### src/rtl/divider_recon_pkg.sv
// Shared types and constants for the sequential dividend reconstructor.
// The optional error path in divider_recon_seq is enabled by DIVIDER_RECON_ERR_EN.
package divider_recon_pkg;

   typedef enum logic [1:0] {
      IDLE = 2'd0,
      RUN  = 2'd1,
      DONE = 2'd2
   } recon_state_t;

   localparam int DIV_DW = 8;

   // Iteration counter width; a floor of one bit keeps degenerate widths legal.
   function automatic int recon_cnt_w(input int dw);
      return (dw > 1) ? $clog2(dw) : 1;
   endfunction

   localparam int DIV_CW = recon_cnt_w(DIV_DW);

endpackage

### src/rtl/divider_recon_absdiff.sv
// Combinational absolute difference |a - b| of two unsigned W-bit values.
// Used by divider_recon_seq only when DIVIDER_RECON_ERR_EN is defined.
module divider_recon_absdiff #(
   parameter int W = 16
) (
   input  logic [W-1:0] a,
   input  logic [W-1:0] b,
   output logic [W-1:0] y
);

   // Subtract the smaller operand from the larger so the result never wraps.
   always_comb begin
      y = {W{1'b0}};
      if (a >= b) begin
         y = a - b;
      end else begin
         y = b - a;
      end
   end

endmodule

### src/rtl/divider_recon_seq.sv
// Sequential dividend reconstructor: n_hat = q*d + r using a shift-and-add
// datapath that consumes one quotient bit per cycle (fixed DW-cycle latency).
// Optional feature macro: DIVIDER_RECON_ERR_EN adds n_ref / err / err_nz.
module divider_recon_seq
   import divider_recon_pkg::*;
#(
   parameter int DW = DIV_DW
) (
   input  logic            clk,
   input  logic            rst_n,
   input  logic            start,
   input  logic [DW-1:0]   q,
   input  logic [DW-1:0]   d,
   input  logic [DW-1:0]   r,
   output logic            busy,
   output logic            done,
   output logic [2*DW-1:0] n_hat
`ifdef DIVIDER_RECON_ERR_EN
   ,
   input  logic [2*DW-1:0] n_ref,
   output logic [2*DW-1:0] err,
   output logic            err_nz
`endif
);

   localparam int             CW       = recon_cnt_w(DW);
   localparam logic [CW-1:0]  CNT_LAST = CW'(DW - 1);
   localparam logic [CW-1:0]  CNT_ONE  = CW'(1);

   recon_state_t       state_r;
   recon_state_t       state_nxt_s;
   logic [2*DW-1:0]    acc_r;
   logic [2*DW-1:0]    mcand_r;
   logic [DW-1:0]      mplier_r;
   logic [CW-1:0]      cnt_r;
   logic [2*DW-1:0]    n_hat_r;
   logic [2*DW-1:0]    acc_sum_s;
   logic               accept_s;
   logic               last_s;
   logic               busy_s;
   logic               done_s;

   // Start is honoured only when no iteration is in flight; classify the last step.
   always_comb begin
      accept_s = 1'b0;
      last_s   = 1'b0;
      if ((state_r == IDLE) || (state_r == DONE)) begin
         accept_s = start;
      end else begin
         accept_s = 1'b0;
      end
      if ((state_r == RUN) && (cnt_r == CNT_LAST)) begin
         last_s = 1'b1;
      end else begin
         last_s = 1'b0;
      end
   end

   // Conditional add of the shifted multiplicand for the current quotient bit.
   always_comb begin
      acc_sum_s = acc_r;
      if (mplier_r[0]) begin
         acc_sum_s = acc_r + mcand_r;
      end else begin
         acc_sum_s = acc_r;
      end
   end

   // FSM state register.
   always_ff @(posedge clk) begin
      if (!rst_n) begin
         state_r <= IDLE;
      end else begin
         state_r <= state_nxt_s;
      end
   end

   // FSM next-state logic: RUN lasts DW cycles, DONE lasts one.
   always_comb begin
      state_nxt_s = state_r;
      case (state_r)
         IDLE: begin
            if (start) begin
               state_nxt_s = RUN;
            end else begin
               state_nxt_s = IDLE;
            end
         end
         RUN: begin
            if (cnt_r == CNT_LAST) begin
               state_nxt_s = DONE;
            end else begin
               state_nxt_s = RUN;
            end
         end
         DONE: begin
            if (start) begin
               state_nxt_s = RUN;
            end else begin
               state_nxt_s = IDLE;
            end
         end
         default: begin
            state_nxt_s = IDLE;
         end
      endcase
   end

   // FSM output decode straight from the state register.
   always_comb begin
      busy_s = 1'b0;
      done_s = 1'b0;
      case (state_r)
         IDLE: begin
            busy_s = 1'b0;
            done_s = 1'b0;
         end
         RUN: begin
            busy_s = 1'b1;
            done_s = 1'b0;
         end
         DONE: begin
            busy_s = 1'b0;
            done_s = 1'b1;
         end
         default: begin
            busy_s = 1'b0;
            done_s = 1'b0;
         end
      endcase
   end

   assign busy  = busy_s;
   assign done  = done_s;
   assign n_hat = n_hat_r;

   // Shift-add datapath: load operands on accept, one iteration per RUN cycle.
   always_ff @(posedge clk) begin
      if (!rst_n) begin
         acc_r    <= {(2*DW){1'b0}};
         mcand_r  <= {(2*DW){1'b0}};
         mplier_r <= {DW{1'b0}};
         cnt_r    <= {CW{1'b0}};
      end else if (accept_s) begin
         acc_r    <= {{DW{1'b0}}, r};
         mcand_r  <= {{DW{1'b0}}, d};
         mplier_r <= q;
         cnt_r    <= {CW{1'b0}};
      end else if (state_r == RUN) begin
         acc_r    <= acc_sum_s;
         mcand_r  <= {mcand_r[2*DW-2:0], 1'b0};
         mplier_r <= {1'b0, mplier_r[DW-1:1]};
         cnt_r    <= cnt_r + CNT_ONE;
      end else begin
         acc_r    <= acc_r;
         mcand_r  <= mcand_r;
         mplier_r <= mplier_r;
         cnt_r    <= cnt_r;
      end
   end

   // Result register: written only on the final iteration, held otherwise.
   always_ff @(posedge clk) begin
      if (!rst_n) begin
         n_hat_r <= {(2*DW){1'b0}};
      end else if (last_s) begin
         n_hat_r <= acc_sum_s;
      end else begin
         n_hat_r <= n_hat_r;
      end
   end

`ifdef DIVIDER_RECON_ERR_EN
   logic [2*DW-1:0] n_ref_r;
   logic [2*DW-1:0] err_r;
   logic            err_nz_r;
   logic [2*DW-1:0] diff_s;

   divider_recon_absdiff #(
      .W (2*DW)
   ) u_absdiff (
      .a (acc_sum_s),
      .b (n_ref_r),
      .y (diff_s)
   );

   // Reference dividend captured with the other operands at accept.
   always_ff @(posedge clk) begin
      if (!rst_n) begin
         n_ref_r <= {(2*DW){1'b0}};
      end else if (accept_s) begin
         n_ref_r <= n_ref;
      end else begin
         n_ref_r <= n_ref_r;
      end
   end

   // Error magnitude and nonzero flag, updated alongside n_hat.
   always_ff @(posedge clk) begin
      if (!rst_n) begin
         err_r    <= {(2*DW){1'b0}};
         err_nz_r <= 1'b0;
      end else if (last_s) begin
         err_r    <= diff_s;
         err_nz_r <= |diff_s;
      end else begin
         err_r    <= err_r;
         err_nz_r <= err_nz_r;
      end
   end

   assign err    = err_r;
   assign err_nz = err_nz_r;
`endif

endmodule

### config.mk
export PLATFORM = ihp-sg13g2
export DESIGN_NAME = divider_recon_seq
export DESIGN_NICKNAME = d
export VERILOG_FILES = /design/src/rtl/divider_recon_pkg.sv /design/src/rtl/divider_recon_absdiff.sv /design/src/rtl/divider_recon_seq.sv
export SDC_FILE = /design/constraint.sdc
export NUM_CORES = 1
export LEC_CHECK = 0
export ABC_AREA = 0
export BUFFER_PORTS_ARGS = -buffer_cell sg13g2_buf_1
export CELL_PAD_IN_SITES_DETAIL_PLACEMENT = 1
export CELL_PAD_IN_SITES_GLOBAL_PLACEMENT = 2
export CORE_AREA = 18 18 156 159
export CTS_CLUSTER_DIAMETER = 100
export DETAILED_ROUTE_END_ITERATION = 8
export DIE_AREA = 0 0 174 177
export PLACE_DENSITY_LB_ADDON = 0.1
export SETUP_SLACK_MARGIN = 0.2
export SLEW_MARGIN = 20
export SYNTH_ARGS = -nofsm -noshare
export SYNTH_HDL_FRONTEND = slang
export SYNTH_SLANG_ARGS = --single-unit
### constraint.sdc
create_clock -name clk -period 1.64 [get_ports clk]
set_input_delay 0.328 -clock clk [delete_from_list [all_inputs] [get_ports clk]]
set_output_delay 0.328 -clock clk [all_outputs]
set_load 0.01 [all_outputs]
## Word level (Yosys, flattened, before mapping)

Cells that the tools add are included.
W data, S select, Z words.

- Add/sub/neg operators: 2
- $mul: 0
- Div/mod/pow operators: 0
- $lt $le $gt $ge: 0
- Eq/ne operators: 3
- Shift operators: 0
- Muxes and demuxes: 14
- Bitwise logic cells: 1
- Reduce and logical (&&, ||, !) cells: 6

Operators with widths:

| cell | number |
|---|---|
| $mux W8 | 6 |
| $add A16 B16 Y16 | 1 |
| $mux W16 | 1 |
| $mux W1 | 5 |
| $pmux W2 S2 | 1 |
| $reduce_or A2 Y1 | 2 |
| $add A3 B1 Y3 const B | 1 |
| $eq A3 B3 Y1 const B | 1 |
| $eq A2 B1 Y1 const B | 1 |
| $eq A2 B2 Y1 const B | 1 |
| $logic_not A2 Y1 | 1 |
| $mux W2 | 1 |
| $reduce_bool A2 Y1 | 1 |
| $logic_and A1 B1 Y1 | 1 |
| $logic_or A1 B1 Y1 | 1 |
| $not A1 Y1 | 1 |

- Bits in registers: 61
- Latch bits: 0
- Memory bits (writable): 0
- ROM bits: 0
- Input port bits: 27
- Output and inout port bits: 18
- Word-level logic and storage cells: 34
- Memories kept: 0

## Logic depth before layout (Yosys ltp)

Gate-level depths: netlist of the first run.

- Depth in word-level cells: 4
- Mapped depth: 11

## Least setup slack after synthesis of the first run

OpenSTA, ideal clock, no wires.

- Path kind: register -> register
- Start: reg acc_r[0]
- End: reg n_hat_r[15], in the netlist n_hat[15]
- Setup time: 123 ps
- Arrival time: 1492 ps
- Setup slack: 25 ps
- Cell stages (with the launch flop): 12
- Buffers on the path: 1
- Period minus slack after synthesis: 1615 ps
- Cell sequence: dfrbpq_1 -> a22oi_1 -> or2_1 -> a221oi_1 -> buf_2 -> a221oi_1 -> nand3_1 -> nand2_2 -> a221oi_1 -> mux2_1 -> nor3_2 -> nor4_2

- Word-level cells in the longest chain between the ends: 2

Ends and longest elaborated chain:

| what | line | source |
|---|---|---|
| start: declaration | divider_recon_seq.sv:32 | `logic [2*DW-1:0] acc_r;` |
| start signal: assignment | divider_recon_seq.sv:140 | `acc_r <= {(2*DW){1'b0}};` |
| start signal: assignment | divider_recon_seq.sv:145 | `acc_r <= {{DW{1'b0}}, r};` |
| start signal: assignment | divider_recon_seq.sv:150 | `acc_r <= acc_sum_s;` |
| $add A16 B16 Y16 | divider_recon_seq.sv:63 | `acc_sum_s = acc_r + mcand_r;` |
| $mux W16 | divider_recon_seq.sv:62 | `if (mplier_r[0]) begin` |
| end signal: assignment | divider_recon_seq.sv:165 | `n_hat_r <= {(2*DW){1'b0}};` |
| end signal: assignment | divider_recon_seq.sv:167 | `n_hat_r <= acc_sum_s;` |
| end signal: assignment | divider_recon_seq.sv:169 | `n_hat_r <= n_hat_r;` |
| end: declaration | divider_recon_seq.sv:36 | `logic [2*DW-1:0] n_hat_r;` |

Every way passes these cells.
A chain may end at the register's enable or synchronous reset.

## Final worst setup path of the first run

- Start: reg acc_r[3]
- End: reg acc_r[15]

- Word-level cells in the longest chain between the ends: 2

Ends and longest elaborated chain:

| what | line |
|---|---|
| $add A16 B16 Y16 | divider_recon_seq.sv:63 |
| $mux W16 | divider_recon_seq.sv:62 |

Every way passes these cells.

==> results of run 1 <==
==> stage by stage <==
stage                     setup TNS (ns)  cells
after global placement           -0.0864    573
final                             -0.605    611
after floorplan                        0    473
after CTS                         -0.257    607
after detailed placement          -0.544    573
after global routing               -2.70    611
==> power by group through the flow <==
stage	sequential [W]	combinational, W	clock [W]
CTS	0.00209	0.000258	0.00219
global route	0.00210	0.000297	0.00225
finish	0.00209	0.000260	0.00214
floorplan	0.00211	0.000135	0
global placement	0.00211	0.000248	0
detailed placement	0.00211	0.000252	0
==> cell usage in the layout (no fill, tap or decap), types with 3 or more instances in the layout <==
| master | netlist | layout |
|---|---|---|
| sg13g2_nand2b_1 | 5 | 5 |
| sg13g2_and2_1 | 10 | 10 |
| sg13g2_nor2b_1 | 4 | 4 |
| sg13g2_buf_8 | 0 | 3 |
| sg13g2_xor2_1 | 13 | 13 |
| sg13g2_a21oi_2 | 1 | 8 |
| sg13g2_nor3_1 | 14 | 13 |
| sg13g2_buf_1 | 22 | 125 |
| sg13g2_mux2_1 | 3 | 3 |
| sg13g2_buf_2 | 1 | 12 |
| sg13g2_o21ai_1 | 18 | 18 |
| sg13g2_a21oi_1 | 49 | 42 |
| sg13g2_dfrbpq_2 | 0 | 11 |
| sg13g2_nor2_1 | 49 | 47 |
| sg13g2_nand2_1 | 64 | 58 |
| sg13g2_nand2_2 | 1 | 7 |
| sg13g2_buf_16 | 0 | 16 |
| sg13g2_a22oi_1 | 28 | 28 |
| sg13g2_a221oi_1 | 7 | 7 |
| sg13g2_tiehi | 1 | 61 |
| sg13g2_or2_1 | 3 | 3 |
| sg13g2_xnor2_1 | 27 | 27 |
| sg13g2_nand3_1 | 7 | 7 |
| sg13g2_dfrbpq_1 | 61 | 50 |
| sg13g2_or3_1 | 3 | 3 |
| sg13g2_inv_1 | 11 | 14 |
==> worst max-delay path: stages (launching register included) <==
cell             delay [ns]
sg13g2_dfrbpq_2        0.19
sg13g2_a22oi_1         0.12
sg13g2_and2_1          0.13
sg13g2_a221oi_1        0.08
sg13g2_buf_2           0.11
sg13g2_a221oi_1        0.14
sg13g2_buf_2           0.12
sg13g2_nand3_1         0.11
sg13g2_buf_1           0.10
sg13g2_a221oi_1        0.13
sg13g2_nand3b_1        0.11
sg13g2_xnor2_1         0.08
sg13g2_or3_1           0.16
sg13g2_a21oi_2         0.07
==> cell type report <==
class	instances	area (sq um)	area share
clock buffers	28	829	0.0974
clock inverters	3	16.3	0.00192
inverters	11	59.9	0.00703
multi-input cells	317	3150	0.370
flip-flops and latches	61	3010	0.353
tie cells	61	443	0.0520
repair buffers	130	1010	0.119
==> kinds of logic (layout without fill, tap and decap cells) <==
family,after synthesis,count (layout)
compound gates,105,105
xor+xnor,40,40
buf+inv,34,172
flops,61,61
mux,3,3
other cells,1,61
simple gates,169,169
==> sequential cells by signal, summed over array words and instances (netlist names) <==
signal,cells
mplier_r,8
acc_r,16
cnt_r,3
n_hat,16
state_r,2
mcand_r,16
==> per-layer routing <==
| layer | GRT usage | share of wire | wire (microns) |
|---|---|---|---|
| Metal2 | 0.191 | 0.61 | 9130 |
| Metal3 | 0.0963 | 0.38 | 5740 |
| Metal4 | 0 | 0.0084 | 126 |
| Metal5 | 0 | 0 | 0 |
==> how the worst max path moves through the flow <==
stage	from	endpoint	slack [ns]	cells after the start
2_1_floorplan	acc_r[0]	acc_r[15]	0.04	11
4_1_cts	acc_r[1]	acc_r[15]	-0.11	12
5_1_grt	mcand_r[3]	acc_r[15]	-0.25	13
3_5_place_dp	mcand_r[1]	acc_r[15]	-0.12	12
6_report	acc_r[3]	acc_r[15]	-0.13	13
3_3_place_gp	acc_r[1]	acc_r[15]	-0.06	12
==> what timing repair did <==
action,CTS,global route
gates resized for setup,18,12
pin swaps,20,20
hold buffers,0,0
setup endpoints to repair,16,24
setup buffers,3,4
==> impl_summary.md, run 1 <==
Outcome
The flow ran to the end, but the final reports show violations. The final reports fail on fanout limit, setup timing.

Synthesis
The area share of the largest cell type after synthesis is 0.475. After synthesis, the mean cell area works out to 15.2 sq um. For this run, the register share of the synthesized area comes to 0.475.

The netlist area before placement is 0.00630 sq mm. The commonest register cell after synthesis is sg13g2_dfrbpq_1. The multiplexer fraction of the synthesized cell area is 0.00864. For this run, the number of Yosys warnings is 1. Of the total synthesized cell area, the portion taken by XOR and XNOR cells is 0.0922. After synthesis, the most frequently instantiated cells are sg13g2_nand2_1, sg13g2_dfrbpq_1, sg13g2_a21oi_1, sg13g2_nor2_1, sg13g2_a22oi_1. The count of mapped cells out of synthesis is 413. The cell with the most instances after synthesis is sg13g2_nand2_1. Of the total synthesized cell area, the portion taken by AND, OR, NAND and NOR gates is 0.220. In the post-synthesis netlist, the biggest area contributors are sg13g2_dfrbpq_1, sg13g2_nand2_1, sg13g2_a21oi_1. Summed over all instances, the cell type with the most area after synthesis is sg13g2_dfrbpq_1. The complex-gate fraction of the synthesized area is 0.167. The synthesized netlist contains 31 unique library cells. The register bit total from synthesis is 61. After synthesis, the largest family of logic cells by area is simple AND/OR/NAND/NOR gates.

Layout
For this run, the share of the core covered by cells in the final layout is 0.442. The summed area of non-filler cells in the final layout is 0.00852 sq mm. The fill cell total of the finished layout is 1407. The share of cells above drive strength 1 is 0.105. From synthesis to final layout, the design area changed by 35.2%. The final net count is 626. The repair_antennas step left the layout with diodes totalling 0.

Clock tree
For the worst-skew pair, the clock arrives at the later sink with an insertion delay of 0.29 ns. The clock input transition at the sequential cells of the worst setup and hold paths is 0.03 ns. The clock drives 61 sinks. No sink is reached through more buffers than the 2 on the longest clock path. CTS built an H-tree with a depth of 4. The TritonCTS clock tree is built. The tree is rooted in a sg13g2_buf_8.

The clock buffer count from CTS is 17.

Pwr
The analysis attributes to net switching a power of 0.000788 W. Of the total power, the share spent switching nets is 0.175. VDD sags by at most 0.0133 V.

The share of total power dissipated in sequential elements is 0.466. The ratio of total power to cell area is 528 mW/mm^2. The share of total power dissipated in combinational logic is 0.058. The share of total power dissipated in the clock network is 0.476. The internal portion of the total power is 0.00371 W. The completed layout was analyzed and its total power is 0.00449 W.

The reported leakage power is 651 nW.

Timing
Setup repair after global routing could not meet its margin everywhere. Of the available clock period, the critical path in the final layout requires 1.08. The achievable clock frequency is 566 MHz. The worst-margin pin slew is 0.320 ns. The setup clock skew after layout is 0.00359 ns. The max-fanout violation count is 1.

The worst slew margin relative to its limit is 0.872. The worst path in the final design needs a cycle of 1.77 ns, including I/O delays and setup. In the post-route analysis, the smallest setup slack over all paths is -0.125 ns. The final-layout worst hold slack is 0.241 ns.

The number of setup violations in the final report is 11. The final count of pins violating max slew is 0. The final hold violation count was 0.

Min path
The worst min-delay path category is in2reg. The worst hold path passes through 3 cells. The sink of the worst hold path is mplier_r[1]. The worst hold path startpoint is q[1].

Critical path
Data on the critical path arrives at its endpoint at 1.93 ns. The launching element type of the critical path is a flop. Counting cells, the worst reg-to-reg path comes to 13. The endpoint of the worst register-to-register path is acc_r[15]. The critical path in this run is classified as reg2reg. For the worst setup path, the data required time is 1.81 ns. Across all register-to-register paths, the minimum setup slack is -0.13 ns.

The worst register-to-register path begins at acc_r[3]. The largest fanout on the critical path is 4. STA classifies the critical path endpoint as a flop.

Die
The initial core utilization is 0.327. In this run the core area contains 37 standard-cell rows. The floorplan step set the die width to 174 microns.

The die span in y is 177 microns. The count of inserted tapcells is 0. The area of the core is 0.0193 sq mm. The number of primary I/O pins is 45. The die area is 0.0308 sq mm.

Place
The quantity of I/O buffers inserted on ports is 44. Routability-driven placement finished with a final weighted congestion of 0.498. The post-placement worst setup slack is -0.124 ns. The wire-length estimate of the detail-placed layout is 11.7 mm. The post-place instance area is 0.00750 sq mm.

GRT
The number of antenna violations at the first check in global routing came to 0. The overflow left after global routing is 0. The via count of the first global-routing pass is 3519. In the global route stage, overall resource usage came out at 0.0688. Entering global routing, the biggest net connects 17 pins. The first-pass GRT wire length is 23.8 mm.

Drt
The number of nets with antenna violations after detailed routing is 0. After detailed routing, the number of remaining DRC violations is 0. The number of vias after detailed routing is 3245. In this run, the number of DRC markers left after iteration 0 of detailed routing was 102. The number of detailed-routing iterations run before antenna repair is 4. The average wire length per cell after detail routing is 24.5 microns. The detailed-route wire length is 15.0 mm. Using the TritonRoute via totals, the vias-per-cell ratio works out to 5.31.

Run
The max-cap check violation count is 0.
Note: power is estimated with default switching activity, not from simulation.
==> run 2: changes to the inputs <==
--- a/config.mk
+++ b/config.mk
@@ -9,10 +9,11 @@
 export BUFFER_PORTS_ARGS = -buffer_cell sg13g2_buf_1
 export CELL_PAD_IN_SITES_DETAIL_PLACEMENT = 1
 export CELL_PAD_IN_SITES_GLOBAL_PLACEMENT = 2
-export CORE_AREA = 18 18 156 159
+export CORE_AREA = 18 18 154 157
+export CTS_BUF_LIST = sg13g2_buf_4
 export CTS_CLUSTER_DIAMETER = 100
 export DETAILED_ROUTE_END_ITERATION = 8
-export DIE_AREA = 0 0 174 177
+export DIE_AREA = 0 0 172 175
 export PLACE_DENSITY_LB_ADDON = 0.1
 export SETUP_SLACK_MARGIN = 0.2
 export SLEW_MARGIN = 20
==> run 2 against run 1 <==
  * The flow still finishes with violations (fanout limit, setup timing)
  * Clock power decreased by 61%
  * Hold slack improved by 0.0027 ns
  * Global-route usage decreased by 0.21 points
  * Power decreased by 30%
  * Non-clock buffer count decreased by 14
  * Via count decreased by 0.34%
  * Die area decreased by 2.3%
  * Largest power group is now sequential cells
  * Highest routed layer unchanged
==> impl_summary.md, run 2 (synthesis results as in run 1) <==
Run
The max-cap check violation count is 0.

Layout
The area occupied by multi-input gates is 0.00314 sq mm. The share of cells above drive strength 1 is 0.0936. The total inserted antenna cells is 0.

The number of cells in the finished layout apart from fillers is 598. The final net count is 612. Leaving out fill and tap cells, the most frequent cell in the layout is sg13g2_buf_1. The filler cells instantiated in the layout total 1399. The signed area change from the synthesized netlist to the final layout is 25.6%. The area taken by flip-flops and latches is 0.00300 sq mm. The library cells used most frequently in the layout, excluding fill and tap cells, are sg13g2_buf_1, sg13g2_tiehi, sg13g2_nand2_1.

Outcome
The final reports fail on fanout limit, setup timing. The flow ran to the end, but the final reports show violations.

Clock tree
The clock input transition at the sequential cells of the worst setup and hold paths is 0.05 ns. The clock net in this run drives a total of 61 sinks. TritonCTS created 17 clock buffers.

The buffer type at the clock tree root is sg13g2_buf_4. In this run, post-CTS hold repair placed 0 buffers. The number of H-tree branching levels is 4.

The TritonCTS clock tree is built. The maximum number of buffers from clock root to sink is 2. At the later pin of the worst-skew pair, clock insertion delay measures 0.28 ns.

Die
The initial core utilization is 0.342. The area of the core is 0.0184 sq mm. In this run the count of I/O pins placed on the die edge is 45.

The die is 175 microns tall. The overall die width is 172 microns. The number of placement rows is 36. The die area is 0.0301 sq mm.

The count of inserted tapcells is 0.

Pwr
The sequential cell fraction of total power is 0.659. The overall power is 0.00317 W. The reported leakage power is 618 nW. The switching power summed over all nets is 0.000601 W. The ratio of total power to cell area is 400 mW/mm^2.

Across the VDD grid, the largest voltage drop is 0.00461 V. The cell internal power dissipation is 0.00257 W. The clock network fraction of design power is 0.261.

The combinational group share of total power is 0.080. Of the total power, the share spent switching nets is 0.190.

GRT
The overflow left after global routing is 0. The first-pass GRT wire length is 22.8 mm. The overall track demand over capacity in global routing is 0.0667. Entering global routing, the biggest net connects 17 pins. The via count of the first global-routing pass was 3538. The number of antenna violations at the first check in global routing is 0.

Critical path
The launch point of the worst path is mcand_r[1]. The worst reg2reg path depth is 12. The largest fanout on the critical path is 4. The most critical setup path has its endpoint at n_hat[15]. The critical path required time is 1.81 ns. The start-to-end type of the worst setup path is reg2reg. The worst setup path is captured at a flop.

The data arrival at the endpoint of the critical path is 1.85 ns. The reg2reg setup slack is -0.04 ns. The endpoint of the worst register-to-register path is n_hat[15]. The startpoint identified for the worst register-to-register timing path is mcand_r[1]. The launching element type of the critical path is a flop.

Drt
The first detailed-routing pass took 4 iterations. The count of nets left with antenna violations once routing finished came out at 0. The first routing iteration left 87 violations. The detailed-route wire length is 14.3 mm. The average wire length per cell after detail routing is 23.9 microns. After detailed routing, the number of vias per cell comes to 5.41. The detailed router placed 3234 vias in this run.

The DRC violation count after routing is 0.

Timing
The worst path in the final design needs a cycle of 1.68 ns, including I/O delays and setup. The final count of pins violating max slew was 0. The final hold violation count is 0.

The clock arrives with 0.00728 ns of skew. For this run, the top clock speed supported by timing is 594 MHz. At the pin with the least slew margin, the transition time is 0.324 ns.

In this run the tightest slew margin relative to its limit is 0.871. The accumulated negative setup slack is -0.0717 ns. Setup repair after global routing could not meet its margin everywhere. Setup slack on the critical path of the routed design comes to -0.0422 ns. In the finished design, the share of the clock period the worst path needs comes to 1.03.

The number of setup violations in the final report is 3. The max-fanout violation count is 1.

Min path
The tightest min-delay check is of the in2reg type.

Place
During placement, the flow inserted port buffers numbering 44. The placed wire-length estimate is 11.1 mm. The placed instance count is 558. At the end of routability-driven placement, the weighted congestion stood at 0.476.
-- run 2: changes by cell type in the layout (fill, tap and decap cells not counted), sizes merged --
cell and delta:
buf -25, inv +12
-- run 2: power by group through the flow --
stage          Sequential [W]  Clock (W)  Combinational, W
2_1_floorplan         0.00211          0          0.000135
6_report              0.00209   0.000826          0.000253
4_1_cts               0.00209   0.000857          0.000247
5_1_grt               0.00209   0.000934          0.000287
3_5_place_dp          0.00211          0          0.000242
3_3_place_gp          0.00211          0          0.000238
-- run 2: critical path: stages (launching register included) --
cell and delay (ns):
sg13g2_dfrbpq_2 0.21, sg13g2_a22oi_1 0.07, sg13g2_or2_1 0.13, sg13g2_a221oi_1 0.17, sg13g2_buf_2 0.14, sg13g2_a221oi_1 0.09
sg13g2_nand3_1 0.07, sg13g2_buf_2 0.09, sg13g2_nand2_2 0.06, sg13g2_a221oi_1 0.19, sg13g2_mux2_1 0.21, sg13g2_nor3_2 0.08
sg13g2_nor4_2 0.06
-- run 2: worst min-delay path by stage --
stage,cells after the start,startpoint,endpoint
floorplan,2,mplier_r[1],mplier_r[1]
global placement,2,mplier_r[1],mplier_r[1]
detailed placement,2,mplier_r[1],mplier_r[1]
CTS,3,q[4],mplier_r[4]
global route,3,q[7],mplier_r[7]
finish,3,q[7],mplier_r[7]
-- run 2: area by class of cell --
cell class | count | area share
clock inverters | 15 | 0.0103
clock buffers | 17 | 0.0312
inverters | 11 | 0.00757
multi-input cells | 317 | 0.397
flip-flops and latches | 61 | 0.379
repair buffers | 116 | 0.119
tie cells | 61 | 0.0560
-- run 2: per-layer routing --
| layer | routed length, microns | track usage | vias up |
|---|---|---|---|
| Metal2 | 8120 | 0.169 | 1448 |
| Metal4 | 64 | 0 | 0 |
| Metal3 | 6110 | 0.104 | 23 |
| Metal1 | - | - | 1763 |
| Metal5 | 0 | 0 | - |
-- run 2: metrics by stage --
stage                util  setup slack, ns  hold WS (ns)  cell area (sq um)
finish              0.430          -0.0422         0.244               7910
global placement    0.403          -0.0270         0.293               7430
CTS                 0.424          -0.0146         0.229               7810
floorplan               -           0.0371         0.279               6740
detailed placement  0.403          -0.0271         0.298               7430
global route        0.430           -0.166         0.212               7910
-- run 2: repair_timing --
action                     4_1_cts  5_1_grt
pin swaps                       10       17
setup buffers                    4        4
setup endpoints to repair       23       25
gates resized for setup         10       16
==> run 3: changes to the inputs <==
--- a/config.mk
+++ b/config.mk
@@ -14,7 +14,7 @@
 export CTS_CLUSTER_DIAMETER = 100
 export DETAILED_ROUTE_END_ITERATION = 8
 export DIE_AREA = 0 0 172 175
-export PLACE_DENSITY_LB_ADDON = 0.1
+export PLACE_DENSITY_LB_ADDON = 0.15
 export SETUP_SLACK_MARGIN = 0.2
 export SLEW_MARGIN = 20
 export SYNTH_ARGS = -nofsm -noshare
==> run 3 against run 2 <==
  * The run still ends with fanout limit, setup timing unresolved
  * Worst setup slack better by 0.030 ns
  * Final area is 0.18% lower
  * Sequential power hardly changed
  * Wire length is 0.49% higher
  * Hold slack worse by 0.0062 ns
  * Flip-flop and latch count stayed put
  * Clock power hardly changed
  * Clock-buffer cell count stayed put
  * Via count is 0.65% lower
  * Combinational power is 2% lower
  * Non-clock buffer count is 5 lower
  * Critical endpoint is now acc_r[15]
  * Largest cell class unchanged
==> impl_summary.md, run 3 (synthesis results as in run 1) <==
Outcome
The run finished, with violations left. The checks that failed: fanout limit, setup timing.

Drt
The routed layout has 3213 vias. The number of detailed-routing iterations run before antenna repair is 4. In this run, the number of DRC markers left after iteration 0 of detailed routing was 78. The number of vias per cell after detailed routing is 5.42. The detailed-route wire length is 14.4 mm. After detailed routing, the number of remaining DRC violations is 0. The number of nets with antenna violations after detailed routing is 0.

Dividing the detail-routed wire length by the instance count gives 24.2 microns.

Critical path
Data on the critical path is required at its endpoint by 1.80 ns. The start-to-end type of the worst setup path is reg2reg. Measured in cells, the most critical reg-to-reg path has a length of 10. In this run the worst setup path terminates at acc_r[15].

The most critical setup path has its startpoint at mcand_r[7]. For flop-to-flop paths, the worst setup slack is -0.01 ns. The largest fanout on the critical path is 4. The worst setup path is captured at a flop. The worst register-to-register path begins at mcand_r[7].

The data arrival at the endpoint of the critical path is 1.82 ns. The launching element type of the critical path is a flop. The endpoint identified for the worst register-to-register timing path is acc_r[15].

Die
The die span in y is 175 microns. 45 I/O pins were placed. The initial utilization of the core area, before any placement, comes to 0.342. The number of placement rows is 36.

The overall die width is 172 microns. In this run the standard cell core region covers 0.0184 sq mm. Tap insertion was completed with 0 tapcells. The die covers 0.0301 sq mm.

Layout
The number of antenna diodes in the final layout is 0. Of the cells placed in the final design, the portion with a size suffix greater than 1 is 0.116. The signed area change from the synthesized netlist to the final layout is 25.4%. The most common cell after layout, fill and taps aside is sg13g2_buf_1.

The top cell types in the final layout, fill and taps aside, are sg13g2_buf_1, sg13g2_tiehi, sg13g2_nand2_1. In the final design database the tool counted 607 nets. The summed area of non-filler cells in the final layout is 0.00790 sq mm.

GRT
The first-pass GRT wire length is 22.9 mm. The Metal4 usage is 0. In the global route stage, overall resource usage came out at 0.0684. In the global route stage, Metal2 resource usage came out at 0.171. The number of antenna violations at the first check in global routing is 0. The Metal3 track utilization from global routing is 0.108. The maximum number of pins on one net before global-route repair is 17. The global routing's busiest layer is Metal2. Summed over all layers, the global routing overflow is 0. The via count of the first global-routing pass is 3495.

Place
The post-placement worst setup slack is -0.0289 ns. The placed wire-length estimate is 11.2 mm. After detailed placement, the total cell area comes to 0.00736 sq mm. In this run the tool buffered the top-level ports with 44 buffer cells. The congestion estimate from routability-driven global placement came to 0.489.

Timing
The final-layout worst hold slack is 0.237 ns. For the finished layout, the period the worst path requires is 1.65 ns. The max-fanout violation count is 1. The setup clock skew after layout is 0.00814 ns. After layout, the worst setup slack is -0.0121 ns. The final count of pins violating max slew came to 0. The share of the clock period used by the worst path is 1.01. Measured against its own limit, the worst slew margin works out to 0.833.

The worst-margin pin slew is 0.418 ns. The achievable clock frequency is 605 MHz. The number of setup violations in the final report is 1. For the final routed database, the setup TNS stands at -0.0121 ns. The final hold violation count is 0. Setup repair after global routing could not meet its margin everywhere.

Clock tree
The cts-stage hold buffer count is 0. The clock latency on the worst-skew pair is 0.29 ns. The clock input transition at the sequential cells of the worst setup and hold paths is 0.04 ns. The number of H-tree branching levels is 4. The maximum number of buffers from clock root to sink is 2. CTS saw 61 sinks.

CTS placed an instance of sg13g2_buf_4 at the clock tree root. The TritonCTS clock tree is built. The number of clock buffers added by TritonCTS is 17.

Pwr
For this design the static power due to leakage is 627 nW. In this run the power density over the cells is 400 mW/mm^2. The peak ir drop on the vdd network is 0.00338 V. After layout, the design draws a total of 0.00316 W.

Run
The tool flagged a number of max-cap violations equal to 0.

Min path
The min-delay analysis places its worst path in the category in2reg. The startpoint identified for the worst hold timing path is q[7].
-- run 3: power by group --
part	internal (W)	switching, W
Clock	0.000404	0.000418
Combinational	0.0000903	0.000159
Sequential	0.00207	0.0000218
-- run 3: worst min-delay path by stage --
stage / to / slack (ns) / cells past startpoint
finish: mplier_r[7] / 0.24 / 3
global route: mcand_r[4] / 0.20 / 3
CTS: mplier_r[7] / 0.22 / 3
detailed placement: mplier_r[6] / 0.30 / 2
global placement: mplier_r[7] / 0.29 / 2
floorplan: mplier_r[1] / 0.28 / 2
-- run 3: layout make-up --
class | count | area [sq um]
clock inverters | 15 | 81.6
clock buffers | 17 | 247
flip-flops and latches | 61 | 3010
inverters | 11 | 61.7
multi-input cells | 317 | 3180
fillers | 1358 | 10500
repair buffers | 111 | 876
tie cells | 61 | 443
-- run 3: routing by layer --
| metal | vias up | wire (microns) |
|---|---|---|
| Metal1 | 1751 | - |
| Metal2 | 1440 | 7870 |
| Metal3 | 22 | 6340 |
| Metal4 | 0 | 143 |
| Metal5 | - | 0 |
-- run 3: worst max-delay path: stages (launching register included) --
cell and delay, ns:
sg13g2_dfrbpq_2 0.20, sg13g2_nor2_1 0.12, sg13g2_or4_1 0.15, sg13g2_a22oi_1 0.11
sg13g2_a221oi_1 0.20, sg13g2_nand3_1 0.16, sg13g2_a221oi_1 0.17, sg13g2_nand3b_1 0.12
sg13g2_xnor2_1 0.09, sg13g2_or3_1 0.14, sg13g2_a21oi_1 0.07
-- run 3: timing repair --
action | 4_1_cts | 5_1_grt
endpoints found under the setup margin | 23 | 25
pin swaps | 23 | 26
setup buffers | 4 | 4
gates resized for setup | 22 | 15
-- run 3: through the flow --
| step | util | std cells |
|---|---|---|
| 5_1_grt | 0.429 | 593 |
| 6_report | 0.429 | 593 |
| 4_1_cts | 0.424 | 589 |
| 3_3_place_gp | 0.400 | 553 |
| 2_1_floorplan | - | 473 |
| 3_5_place_dp | 0.400 | 553 |
